`src/rtl/sram_arbiter.sv`:
```
// sram_arbiter
//   Round-robin arbiter and access sequencer for a 512K x 16 asynchronous
//   SRAM. Two requesters issue single-word reads or writes; each granted
//   access runs IDLE -> SETUP -> ACCESS (ACCESS_CYCLES) -> HOLD -> IDLE and
//   finishes with a one-cycle ack to the granted requester. Every output is
//   a register.
//
// Ports
//   clk, rst                 100 MHz clock, asynchronous active-high reset
//   m0_* / m1_*              requester ports: req (level), we, addr[18:0],
//                            wdata[15:0], be[1:0] in; ack (1-cycle pulse) out
//   rdata[15:0]              read data, valid while the matching ack is high
//   sram_adr[18:0]           SRAM address
//   sram_dat_o / sram_dat_oe SRAM write data and its tristate enable
//   sram_dat_i               SRAM data bus input
//   sram_cs_n, sram_oe_n, sram_we_n, sram_lb_n, sram_ub_n
//                            active-low SRAM controls
module sram_arbiter #(
    parameter int unsigned ACCESS_CYCLES = 2
) (
    input  logic        clk,
    input  logic        rst,
    input  logic        m0_req,
    input  logic        m0_we,
    input  logic [18:0] m0_addr,
    input  logic [15:0] m0_wdata,
    input  logic [1:0]  m0_be,
    output logic        m0_ack,
    input  logic        m1_req,
    input  logic        m1_we,
    input  logic [18:0] m1_addr,
    input  logic [15:0] m1_wdata,
    input  logic [1:0]  m1_be,
    output logic        m1_ack,
    output logic [15:0] rdata,
    output logic [18:0] sram_adr,
    output logic [15:0] sram_dat_o,
    output logic        sram_dat_oe,
    input  logic [15:0] sram_dat_i,
    output logic        sram_cs_n,
    output logic        sram_oe_n,
    output logic        sram_we_n,
    output logic        sram_lb_n,
    output logic        sram_ub_n
);

    typedef enum logic [1:0] {
        IDLE,
        SETUP,
        ACCESS,
        HOLD
    } state_t;

    localparam logic [3:0] CNT_LOAD = 4'(ACCESS_CYCLES - 1);

    state_t      state_q;
    logic [3:0]  cnt_q;
    logic        we_q;
    logic        gnt_q;
    logic        last_q;    // requester granted most recently

    logic        any_req_d;
    logic        gnt_d;
    logic        sel_we_d;
    logic [18:0] sel_addr_d;
    logic [15:0] sel_wdata_d;
    logic [1:0]  sel_be_d;

    // Round-robin: a lone requester wins; under contention the one not
    // granted last wins.
    always_comb begin
        any_req_d = m0_req | m1_req;
        if (m0_req && m1_req) begin
            gnt_d = ~last_q;
        end else begin
            gnt_d = m1_req;
        end
        sel_we_d    = gnt_d ? m1_we    : m0_we;
        sel_addr_d  = gnt_d ? m1_addr  : m0_addr;
        sel_wdata_d = gnt_d ? m1_wdata : m0_wdata;
        sel_be_d    = gnt_d ? m1_be    : m0_be;
    end

    // Outputs are loaded on the edge entering each state, so the pin values
    // seen during a state are the ones that state calls for.
    always_ff @(posedge clk or posedge rst) begin
        if (rst) begin
            state_q     <= IDLE;
            cnt_q       <= '0;
            we_q        <= 1'b0;
            gnt_q       <= 1'b0;
            last_q      <= 1'b1;
            m0_ack      <= 1'b0;
            m1_ack      <= 1'b0;
            rdata       <= '0;
            sram_adr    <= '0;
            sram_dat_o  <= '0;
            sram_dat_oe <= 1'b0;
            sram_cs_n   <= 1'b1;
            sram_oe_n   <= 1'b1;
            sram_we_n   <= 1'b1;
            sram_lb_n   <= 1'b1;
            sram_ub_n   <= 1'b1;
        end else begin
            m0_ack <= 1'b0;
            m1_ack <= 1'b0;
            case (state_q)
                IDLE: begin
                    if (any_req_d) begin
                        gnt_q      <= gnt_d;
                        last_q     <= gnt_d;
                        we_q       <= sel_we_d;
                        sram_adr   <= sel_addr_d;
                        sram_dat_o <= sel_wdata_d;
                        sram_cs_n  <= 1'b0;
                        if (sel_we_d) begin
                            sram_dat_oe <= 1'b1;
                            sram_oe_n   <= 1'b1;
                            sram_lb_n   <= ~sel_be_d[0];
                            sram_ub_n   <= ~sel_be_d[1];
                        end else begin
                            sram_dat_oe <= 1'b0;
                            sram_oe_n   <= 1'b0;
                            sram_lb_n   <= 1'b0;
                            sram_ub_n   <= 1'b0;
                        end
                        state_q <= SETUP;
                    end
                end
                SETUP: begin
                    cnt_q <= CNT_LOAD;
                    if (we_q) begin
                        sram_we_n <= 1'b0;
                    end
                    state_q <= ACCESS;
                end
                ACCESS: begin
                    if (cnt_q == 4'd0) begin
                        sram_we_n <= 1'b1;
                        sram_oe_n <= 1'b1;
                        if (!we_q) begin
                            rdata <= sram_dat_i;
                        end
                        if (gnt_q) begin
                            m1_ack <= 1'b1;
                        end else begin
                            m0_ack <= 1'b1;
                        end
                        state_q <= HOLD;
                    end else begin
                        cnt_q <= cnt_q - 4'd1;
                    end
                end
                HOLD: begin
                    sram_cs_n   <= 1'b1;
                    sram_lb_n   <= 1'b1;
                    sram_ub_n   <= 1'b1;
                    sram_dat_oe <= 1'b0;
                    state_q     <= IDLE;
                end
                default: state_q <= IDLE;
            endcase
        end
    end

endmodule

```
`config.mk`:
```
export PLATFORM = asap7
export DESIGN_NAME = sram_arbiter
export DESIGN_NICKNAME = d
export VERILOG_FILES = /design/src/rtl/sram_arbiter.sv
export SDC_FILE = /design/constraint.sdc
export NUM_CORES = 1
export LEC_CHECK = 0
export BUFFER_PORTS_ARGS = -buffer_cell BUFx2_ASAP7_75t_R
export CORE_ASPECT_RATIO = 1.25
export CORE_MARGIN = 1
export CORE_UTILIZATION = 45
export CORNER = BC
export DETAILED_ROUTE_END_ITERATION = 8
export GPL_TIMING_DRIVEN = 0
export PLACE_DENSITY = 0.72
export SLEW_MARGIN = 20
export SYNTH_ARGS = -nofsm -noshare
export SYNTH_HDL_FRONTEND = slang
export SYNTH_SLANG_ARGS = --single-unit
```
`constraint.sdc`:
```
# times in ps, capacitances in fF
create_clock -name clk -period 240 [get_ports clk]
set_input_delay 12 -clock clk [delete_from_list [all_inputs] [get_ports clk]]
set_output_delay 12 -clock clk [all_outputs]
set_load 2 [all_outputs]
```
==> impl_metrics.env, run 1 <==
export IMPL_clock_path_buffers=2
export IMPL_syn_to_final_growth_pct=44.3
export IMPL_drcViolationCount=0
export IMPL_drtIter0Drc=51
export IMPL_ys_types=22
export IMPL_cts_setup_buffers=0
export IMPL_route_m4_wl_um=148
export IMPL_grt_max_degree=34
export IMPL_cp_end_kind="flop"
export IMPL_root_buffer="BUFx4"
export IMPL_synthTopCellsByCount="75 x AND2x2, 69 x INVx1, 68 x DFFASRHQNx1"
export IMPL_grt_pass1_wl_um=1990
export IMPL_holdWs_ps=1.60
export IMPL_via_per_inst=5.55
export IMPL_hold_path_class="primary input to flop"
export IMPL_synth_area_per_cell_um2=0.136
export IMPL_n_antenna_cell=0
export IMPL_crit_arrival_ps=238
export IMPL_die_w_um=11.6
export IMPL_min_period_ps=204
export IMPL_vias=4227
export IMPL_slew_viol_final=0
export IMPL_topRoutingLayerUsed="M5"
export IMPL_synthTopCellsByArea="DFFASRHQNx1 50%, AND2x2 13%, OA21x2 11%, OR3x1 6.9%, INVx1 5.8%"
export IMPL_hold_viol=0
export IMPL_m3WireLength_um=571
export IMPL_peakVddDrop_v=0.00928
export IMPL_period_share_pct=85.2
export IMPL_drtPass1Iterations=2
export IMPL_leakagePower_nw=40.8
export IMPL_synth_top_area_share_pct=49.6
export IMPL_setup_violations=0
export IMPL_maxCapViolCount=0
export IMPL_die_area_um2=163
export IMPL_p_per_area_nw_per_um2=32800
export IMPL_tritoncts="built"
export IMPL_async_flop_share_pct=100
export IMPL_core_area_um2=114
export IMPL_die_h_um=14.0
export IMPL_drt_wirelength_per_cell_um=1.60
export IMPL_path_class="flop to flop"
export IMPL_synth_area_um2=51.9
export IMPL_cp_required_ps=273
export IMPL_skew_ps=2.80
export IMPL_dp_hpwl_um=935
export IMPL_nFillCells=631
export IMPL_drive_gt1_share_pct=57.0
export IMPL_ctsHtreeMaxLevel=3
export IMPL_tightest_slew_ps=52.9
export IMPL_max_slew_margin_pct=83.5
export IMPL_ys_ff_latch=68
export IMPL_wl_um=1220
export IMPL_io_pins=155
export IMPL_max_freq_mhz=4890
export IMPL_grt_setup_unrepaired="false"
export IMPL_port_buffers=154
export IMPL_nets=765
export IMPL_cts_buffers=9
export IMPL_start_util_pct=45.7
export IMPL_status="complete, no violations"
export IMPL_startpoint_type="flop"
export IMPL_seq_area_frac_synth_pct=49.6
export IMPL_grt_pass1_vias=4346
export IMPL_synth_area_leader_cell="DFFASRHQNx1"
export IMPL_clk_latency_ps=47
export IMPL_stdcell_area_um2=74.9
export IMPL_cts_sinks=68
export IMPL_synthCells=383
export IMPL_rows=44
export IMPL_wl_m2_um=417
export IMPL_synth_flop_cell="DFFASRHQNx1"
export IMPL_path_clk_slew_ps=17
export IMPL_dpl_instance_area_um2=69.3
export IMPL_yosysWarnings=1
export IMPL_grt_usage_pct=9.51
export IMPL_crit_fanout=10
export IMPL_grt_overflow=0
export IMPL_synth_most_common_cell="AND2x2"
export IMPL_cts_resized=0
export IMPL_routabilityCongestion=0.552
export IMPL_antenna_left=0
==> metrics by stage <==
step           setup TNS, ps  power [mW]  worst slack, ps  cells  util [%]
6_report                   0        2.46             35.6    762      66.0
3_3_place_gp           -65.0        2.11            -12.1    692      60.5
3_5_place_dp               0        2.12             41.7    694      61.0
2_1_floorplan              0        1.78             42.9    450         -
4_1_cts                    0        2.47             37.6    755      65.5
5_1_grt                    0        2.55             31.5    762      66.0
==> state kept, by name (all words and copies together) (netlist names), 2 cells and up <==
name and cells:
cnt_q 4, state_q 2, rdata 16, sram_dat_o 16
sram_adr 19
==> routing by layer <==
metal,up-vias,track usage (%)
M2,2162,18.8
M3,280,19.4
M7,-,0
M5,0,4.51
M1,1692,-
M6,0,0
M4,93,3.98
==> where the power goes <==
| group | internal [mW] | switching, mW |
|---|---|---|
| Combinational | 0.680 | 0.599 |
| Clock | 0.165 | 0.162 |
| Sequential | 0.746 | 0.106 |
==> cell families (layout without fill, tap and decap cells) <==
group,after synthesis,count (layout),synth area share (%)
flops,68,68,49.6
other cells,1,68,0.0842
buf+inv,90,314,9.80
simple gates,151,151,25.9
compound gates,73,73,14.6
==> area by class of cell <==
type | count | area, µm² | area share [%]
buffer | 21 | 2.07 | 2.76
tie | 68 | 2.97 | 3.97
multi-input combinational | 224 | 21.0 | 28.0
clock buffer | 12 | 1.50 | 2.00
sequential | 68 | 25.8 | 34.4
tap | 88 | 2.57 | 3.42
inverter | 69 | 3.03 | 4.05
clock inverter | 4 | 0.350 | 0.467
timing repair buffer | 208 | 15.7 | 20.9
==> cells in the final DEF, fill, tap and decap left out, types with 3 or more instances in the layout <==
cell type    count
OR2x2            3
NOR2x1           5
OAI21x1          4
TIEHIx1         68
BUFx4            9
AO32x1           3
BUFx2          222
OR3x1           41
AO21x1           6
INVx1           68
NAND2x1         23
DFFASRHQNx1     68
OA21x2          57
AND2x2          75
==> path summary, 6_finish.rpt <==
check                          from  depth (start not counted)              to  slack [ps]
setup / recovery           cnt_q[0]                          7       rdata[13]          36
hold reg to reg               gnt_q                          1          m1_ack          37
hold / removal             m1_be[0]                          5       sram_lb_n           2
max in group asynchronous       rst                          7       sram_oe_n         159
setup reg to reg           cnt_q[0]                          7       rdata[13]          36
min in group asynchronous       rst                          6  sram_dat_o[13]          13
==> critical path, stage by stage, from the launching register on <==
cell	delay (ps)
DFFASRHQNx1	62
NAND3x2	12
OR3x2	34
OR2x2	21
BUFx6f	15
BUFx12f	16
NAND2x1	9
OA21x2	17
==> timing repair <==
item                                    in CTS  in global routing
endpoints found under the setup margin       0                  0
hold endpoints to repair                    54                  7
hold buffers                                45                  7
Power figures use the tool's default switching activity.
==> run 2: changes to the inputs <==
--- a/config.mk
+++ b/config.mk
@@ -8,11 +8,11 @@
 export BUFFER_PORTS_ARGS = -buffer_cell BUFx2_ASAP7_75t_R
 export CORE_ASPECT_RATIO = 1.25
 export CORE_MARGIN = 1
-export CORE_UTILIZATION = 45
+export CORE_UTILIZATION = 24
 export CORNER = BC
 export DETAILED_ROUTE_END_ITERATION = 8
 export GPL_TIMING_DRIVEN = 0
-export PLACE_DENSITY = 0.72
+export PLACE_DENSITY = 0.44
 export SLEW_MARGIN = 20
 export SYNTH_ARGS = -nofsm -noshare
 export SYNTH_HDL_FRONTEND = slang
==> run 2 against run 1 <==
  * Total power about the same
  * Clock power down 8.8%
  * Clock skew down 0.20 ps
  * Global-route usage down 3.5 points
  * Die area up 72%
  * Via count up 0.14%
  * Sequential share of layout area down 0.31 points
  * Largest power group unchanged
  * Core utilization down 30 points
  * Cell count up 3.9%
==> impl_metrics.env, run 2 (synthesis gave the netlist of run 1 again) <==
export IMPL_wl_um=1370
export IMPL_root_buffer="BUFx4"
export IMPL_worstReg2RegStart="cnt_q[0]"
export IMPL_period_share_pct=90.1
export IMPL_drtPass1Iterations=2
export IMPL_hold_path_class="primary input to flop"
export IMPL_cts_buffers=9
export IMPL_path_class="flop to flop"
export IMPL_die_h_um=18.4
export IMPL_routabilityCongestion=0.540
export IMPL_grt_pass1_vias=4299
export IMPL_via_per_inst=5.34
export IMPL_wl_m2_um=500
export IMPL_drcViolationCount=0
export IMPL_tightest_slew_ps=51.3
export IMPL_drive_gt1_share_pct=56.8
export IMPL_leakagePower_nw=40.6
export IMPL_core_area_um2=213
export IMPL_tns_ps=0
export IMPL_nets=765
export IMPL_crit_fanout=10
export IMPL_placed_cells=726
export IMPL_ctsHtreeMaxLevel=3
export IMPL_holdWs_ps=3.01
export IMPL_dp_hpwl_um=1070
export IMPL_cts_sinks=68
export IMPL_regMostFlops="sram_adr"
export IMPL_total_power_mw=2.46
export IMPL_whs_endpoint="sram_lb_n"
export IMPL_io_pins=155
export IMPL_setup_ws_ps=23.7
export IMPL_n_antenna_cell=0
export IMPL_reg2reg_slack_ps=24
export IMPL_dpl_instance_area_um2=70.2
export IMPL_grt_overflow=0
export IMPL_min_period_ps=216
export IMPL_port_buffers=154
export IMPL_route_m4_wl_um=171
export IMPL_clock_path_buffers=2
export IMPL_startpoint_type="flop"
export IMPL_layout_common_cells="223 x BUFx2, 75 x AND2x2, 68 x INVx1, 68 x DFFASRHQNx1, 68 x TIEHIx1"
export IMPL_vias=4233
export IMPL_cp_end_kind="flop"
export IMPL_start_util_pct=24.4
export IMPL_largest_reg_flops=19
export IMPL_max_slew_margin_pct=84.0
export IMPL_maxCapViolCount=0
export IMPL_crit_arrival_ps=250
export IMPL_die_w_um=15.2
export IMPL_path_clk_slew_ps=16
export IMPL_reg2reg_to="rdata[11]"
export IMPL_drtIter0Drc=59
export IMPL_stdcell_area_um2=75.6
export IMPL_grt_max_degree=32
export IMPL_grt_usage_pct=5.99
export IMPL_reg2reg_depth=8
export IMPL_grt_pass1_wl_um=2110
export IMPL_grt_setup_unrepaired="false"
export IMPL_syn_to_final_growth_pct=45.7
export IMPL_fin_util_pct=35.6
export IMPL_cts_resized=0
export IMPL_max_freq_mhz=4620
export IMPL_reg_largest_list="sram_adr x19, rdata x16, sram_dat_o x16"
export IMPL_m3WireLength_um=620
export IMPL_final_common_cell="BUFx2"
export IMPL_drt_wirelength_per_cell_um=1.73
export IMPL_hold_viol=0
export IMPL_skew_ps=2.61
export IMPL_min_path_cells=5
export IMPL_stdcell_count=792
export IMPL_setup_violations=0
export IMPL_peakVddDrop_v=0.00549
export IMPL_slew_viol_final=0
export IMPL_antenna_left=0
export IMPL_topRoutingLayerUsed="M5"
export IMPL_rows=60
export IMPL_clk_latency_ps=46
export IMPL_place_ws_ps=40.3
export IMPL_status="complete, no violations"
export IMPL_tritoncts="built"
export IMPL_die_area_um2=280
export IMPL_p_per_area_nw_per_um2=32500
export IMPL_cp_required_ps=274
export IMPL_hold_path_startpoint="m1_be[0]"
[run 2: how the worst max path moves through the flow]
stage | start | slack [ps] | depth (start not counted) | endpoint
5_1_grt | cnt_q[0] | 17 | 8 | rdata[13]
4_1_cts | cnt_q[0] | 26 | 8 | rdata[11]
3_5_place_dp | cnt_q[0] | 40 | 7 | rdata[11]
3_3_place_gp | rst | -21 | 2 | last_q
2_1_floorplan | rst | 43 | 1 | last_q
6_report | cnt_q[0] | 24 | 8 | rdata[11]
[run 2: cell type report]
type | instances | area [µm²]
tie cells | 68 | 2.97
plain buffers | 21 | 2.07
multi-input cells | 224 | 21.0
clock inverters | 1 | 0.0875
well taps | 120 | 3.50
fillers | 1098 | 137
repair buffers | 208 | 15.7
clock buffers | 13 | 1.52
flip-flops and latches | 68 | 25.8
inverters | 69 | 3.03
[run 2: power breakdown]
group | switching, mW | total (mW) | internal (mW)
combinational | 0.614 | 1.31 | 0.692
sequential | 0.106 | 0.853 | 0.746
clock | 0.146 | 0.299 | 0.153
total | 0.866 | 2.46 | 1.59
[run 2: repair_timing]
| action | in CTS | in global routing |
|---|---|---|
| hold buffers | 48 | 4 |
| setup buffers | 0 | 0 |
| endpoints found under the hold margin | 87 | 4 |
[run 2: metal layers]
metal | global-route usage, % | vias to the layer above
M1 | - | 1689
M2 | 11.6 | 2212
M3 | 11.5 | 257
M4 | 3.97 | 75
M5 | 2.59 | 0
M6 | 0 | 0
M7 | 0 | -
[run 2: worst max-delay path: stages, from the launching register on]
cell and delay, ps:
DFFASRHQNx1 61, NAND3x2 12, OR3x2 34, OR2x2 21
BUFx6f 15, BUFx12f 15, NAND2x1 9, OA21x2 16
BUFx2 12
==> run 3: changes to the inputs <==
--- a/config.mk
+++ b/config.mk
@@ -12,7 +12,7 @@
 export CORNER = BC
 export DETAILED_ROUTE_END_ITERATION = 8
 export GPL_TIMING_DRIVEN = 0
-export PLACE_DENSITY = 0.44
+export PLACE_DENSITY = 0.46
 export SLEW_MARGIN = 20
 export SYNTH_ARGS = -nofsm -noshare
 export SYNTH_HDL_FRONTEND = slang
==> run 3 against run 2 <==
  * Wire length increased by 0.95%
  * Combinational power about the same
  * Critical endpoint unchanged
  * Core utilization is 0.40 points higher
  * Non-clock buffer count increased by 10
  * Setup slack got worse by 1.6 ps
  * Count of clock-buffer cells in the layout fell by 2
  * Total power grew 1.5%
  * Fmax fell by 0.71%
  * Design area rose by 1.1%
==> impl_metrics.env, run 3 (synthesis gave the netlist of run 1 again) <==
export IMPL_path_class="flop to flop"
export IMPL_largest_reg_flops=19
export IMPL_tns_ps=0
export IMPL_wl_m2_um=505
export IMPL_grt_setup_unrepaired="false"
export IMPL_hold_viol=0
export IMPL_reg_largest_list="sram_adr x19, rdata x16, sram_dat_o x16"
export IMPL_dpl_instance_area_um2=70.2
export IMPL_path_clk_slew_ps=17
export IMPL_layout_common_cells="232 x BUFx2, 75 x AND2x2, 68 x INVx1, 68 x DFFASRHQNx1, 68 x TIEHIx1"
export IMPL_drt_wirelength_per_cell_um=1.72
export IMPL_regMostFlops="sram_adr"
export IMPL_cp_end_kind="flop"
export IMPL_clock_path_buffers=2
export IMPL_topRoutingLayerUsed="M5"
export IMPL_grt_pass1_wl_um=2170
export IMPL_stdcell_count=804
export IMPL_peakVddDrop_v=0.00508
export IMPL_antenna_left=0
export IMPL_wl_um=1380
export IMPL_max_slew_margin_pct=76.6
export IMPL_dp_hpwl_um=1060
export IMPL_status="complete, no violations"
export IMPL_setup_violations=0
export IMPL_place_ws_ps=41.1
export IMPL_maxCapViolCount=0
export IMPL_n_antenna_cell=0
export IMPL_grt_overflow=0
export IMPL_holdWs_ps=2.93
export IMPL_final_common_cell="BUFx2"
export IMPL_slew_viol_final=0
export IMPL_io_pins=155
export IMPL_grt_max_degree=32
export IMPL_cp_required_ps=274
export IMPL_total_power_mw=2.50
export IMPL_nets=775
export IMPL_period_share_pct=90.8
export IMPL_placed_cells=726
export IMPL_setup_ws_ps=22.1
export IMPL_min_period_ps=218
export IMPL_cts_setup_buffers=0
export IMPL_fin_util_pct=36.0
export IMPL_clk_latency_ps=47
export IMPL_drtIter0Drc=77
export IMPL_root_buffer="BUFx4"
export IMPL_core_area_um2=213
export IMPL_skew_ps=2.47
export IMPL_hold_buffers=57
export IMPL_syn_to_final_growth_pct=47.3
export IMPL_cts_sinks=68
export IMPL_cts_buffers=9
export IMPL_drtPass1Iterations=2
export IMPL_route_m4_wl_um=154
export IMPL_stdcell_area_um2=76.5
export IMPL_die_area_um2=280
export IMPL_hold_path_class="primary input to flop"
export IMPL_drive_gt1_share_pct=57.6
export IMPL_m3WireLength_um=650
export IMPL_max_freq_mhz=4590
export IMPL_leakagePower_nw=41.2
export IMPL_startpoint_type="flop"
export IMPL_cts_resized=0
export IMPL_crit_fanout=10
export IMPL_vias=4335
export IMPL_start_util_pct=24.4
export IMPL_ctsHtreeMaxLevel=3
export IMPL_die_h_um=18.4
export IMPL_port_buffers=154
export IMPL_tritoncts="built"
export IMPL_grt_pass1_vias=4444
export IMPL_die_w_um=15.2
export IMPL_tightest_slew_ps=75.0
export IMPL_grt_usage_pct=6.14
export IMPL_via_per_inst=5.39
export IMPL_p_per_area_nw_per_um2=32600
export IMPL_drcViolationCount=0
export IMPL_routabilityCongestion=0.538
export IMPL_crit_arrival_ps=252
export IMPL_rows=60
-- run 3: cell type report --
| cell class | count | area [µm²] |
|---|---|---|
| Tap cell | 120 | 3.50 |
| Clock buffer | 11 | 1.33 |
| Multi-Input combinational cell | 224 | 21.0 |
| Tie cell | 68 | 2.97 |
| Inverter | 69 | 3.03 |
| Fill cell | 1105 | 136 |
| Buffer | 21 | 2.07 |
| Sequential cell | 68 | 25.8 |
| Timing Repair Buffer | 218 | 16.4 |
| Clock inverter | 5 | 0.408 |
-- run 3: path summary, 6_finish.rpt --
kind                                    start         to  slack, ps  depth (start not counted)
worst max-delay path                 cnt_q[0]  rdata[11]         22                          8
worst min-delay path            sram_dat_i[5]   rdata[5]          3                          4
worst max register to register       cnt_q[0]  rdata[11]         22                          8
worst min register to register      sram_cs_n  sram_cs_n         38                          1
max in group asynchronous                 rst     last_q        139                          7
min in group asynchronous                 rst     m0_ack         13                          5
-- run 3: worst max-delay path: stages (launching register included) --
cell and delay, ps:
DFFASRHQNx1 62, NAND3x2 11, OR3x2 34, OR2x2 21, BUFx6f 15, BUFx12f 15, NAND2x1 10, OA21x2 17
BUFx2 12
-- run 3: routing by layer --
layer / GRT usage, % / vias up
M1: - / 1711
M2: 12.1 / 2306
M3: 12.2 / 245
M4: 3.31 / 73
M5: 2.69 / 0
M6: 0 / 0
M7: 0 / -
-- run 3: report_power, final --
part / internal (mW) / switching [mW] / leakage, nW
sequential: 0.746 / 0.107 / 8.15
combinational: 0.711 / 0.619 / 31.6
clock: 0.148 / 0.164 / 1.36
total: 1.60 / 0.890 / 41.2
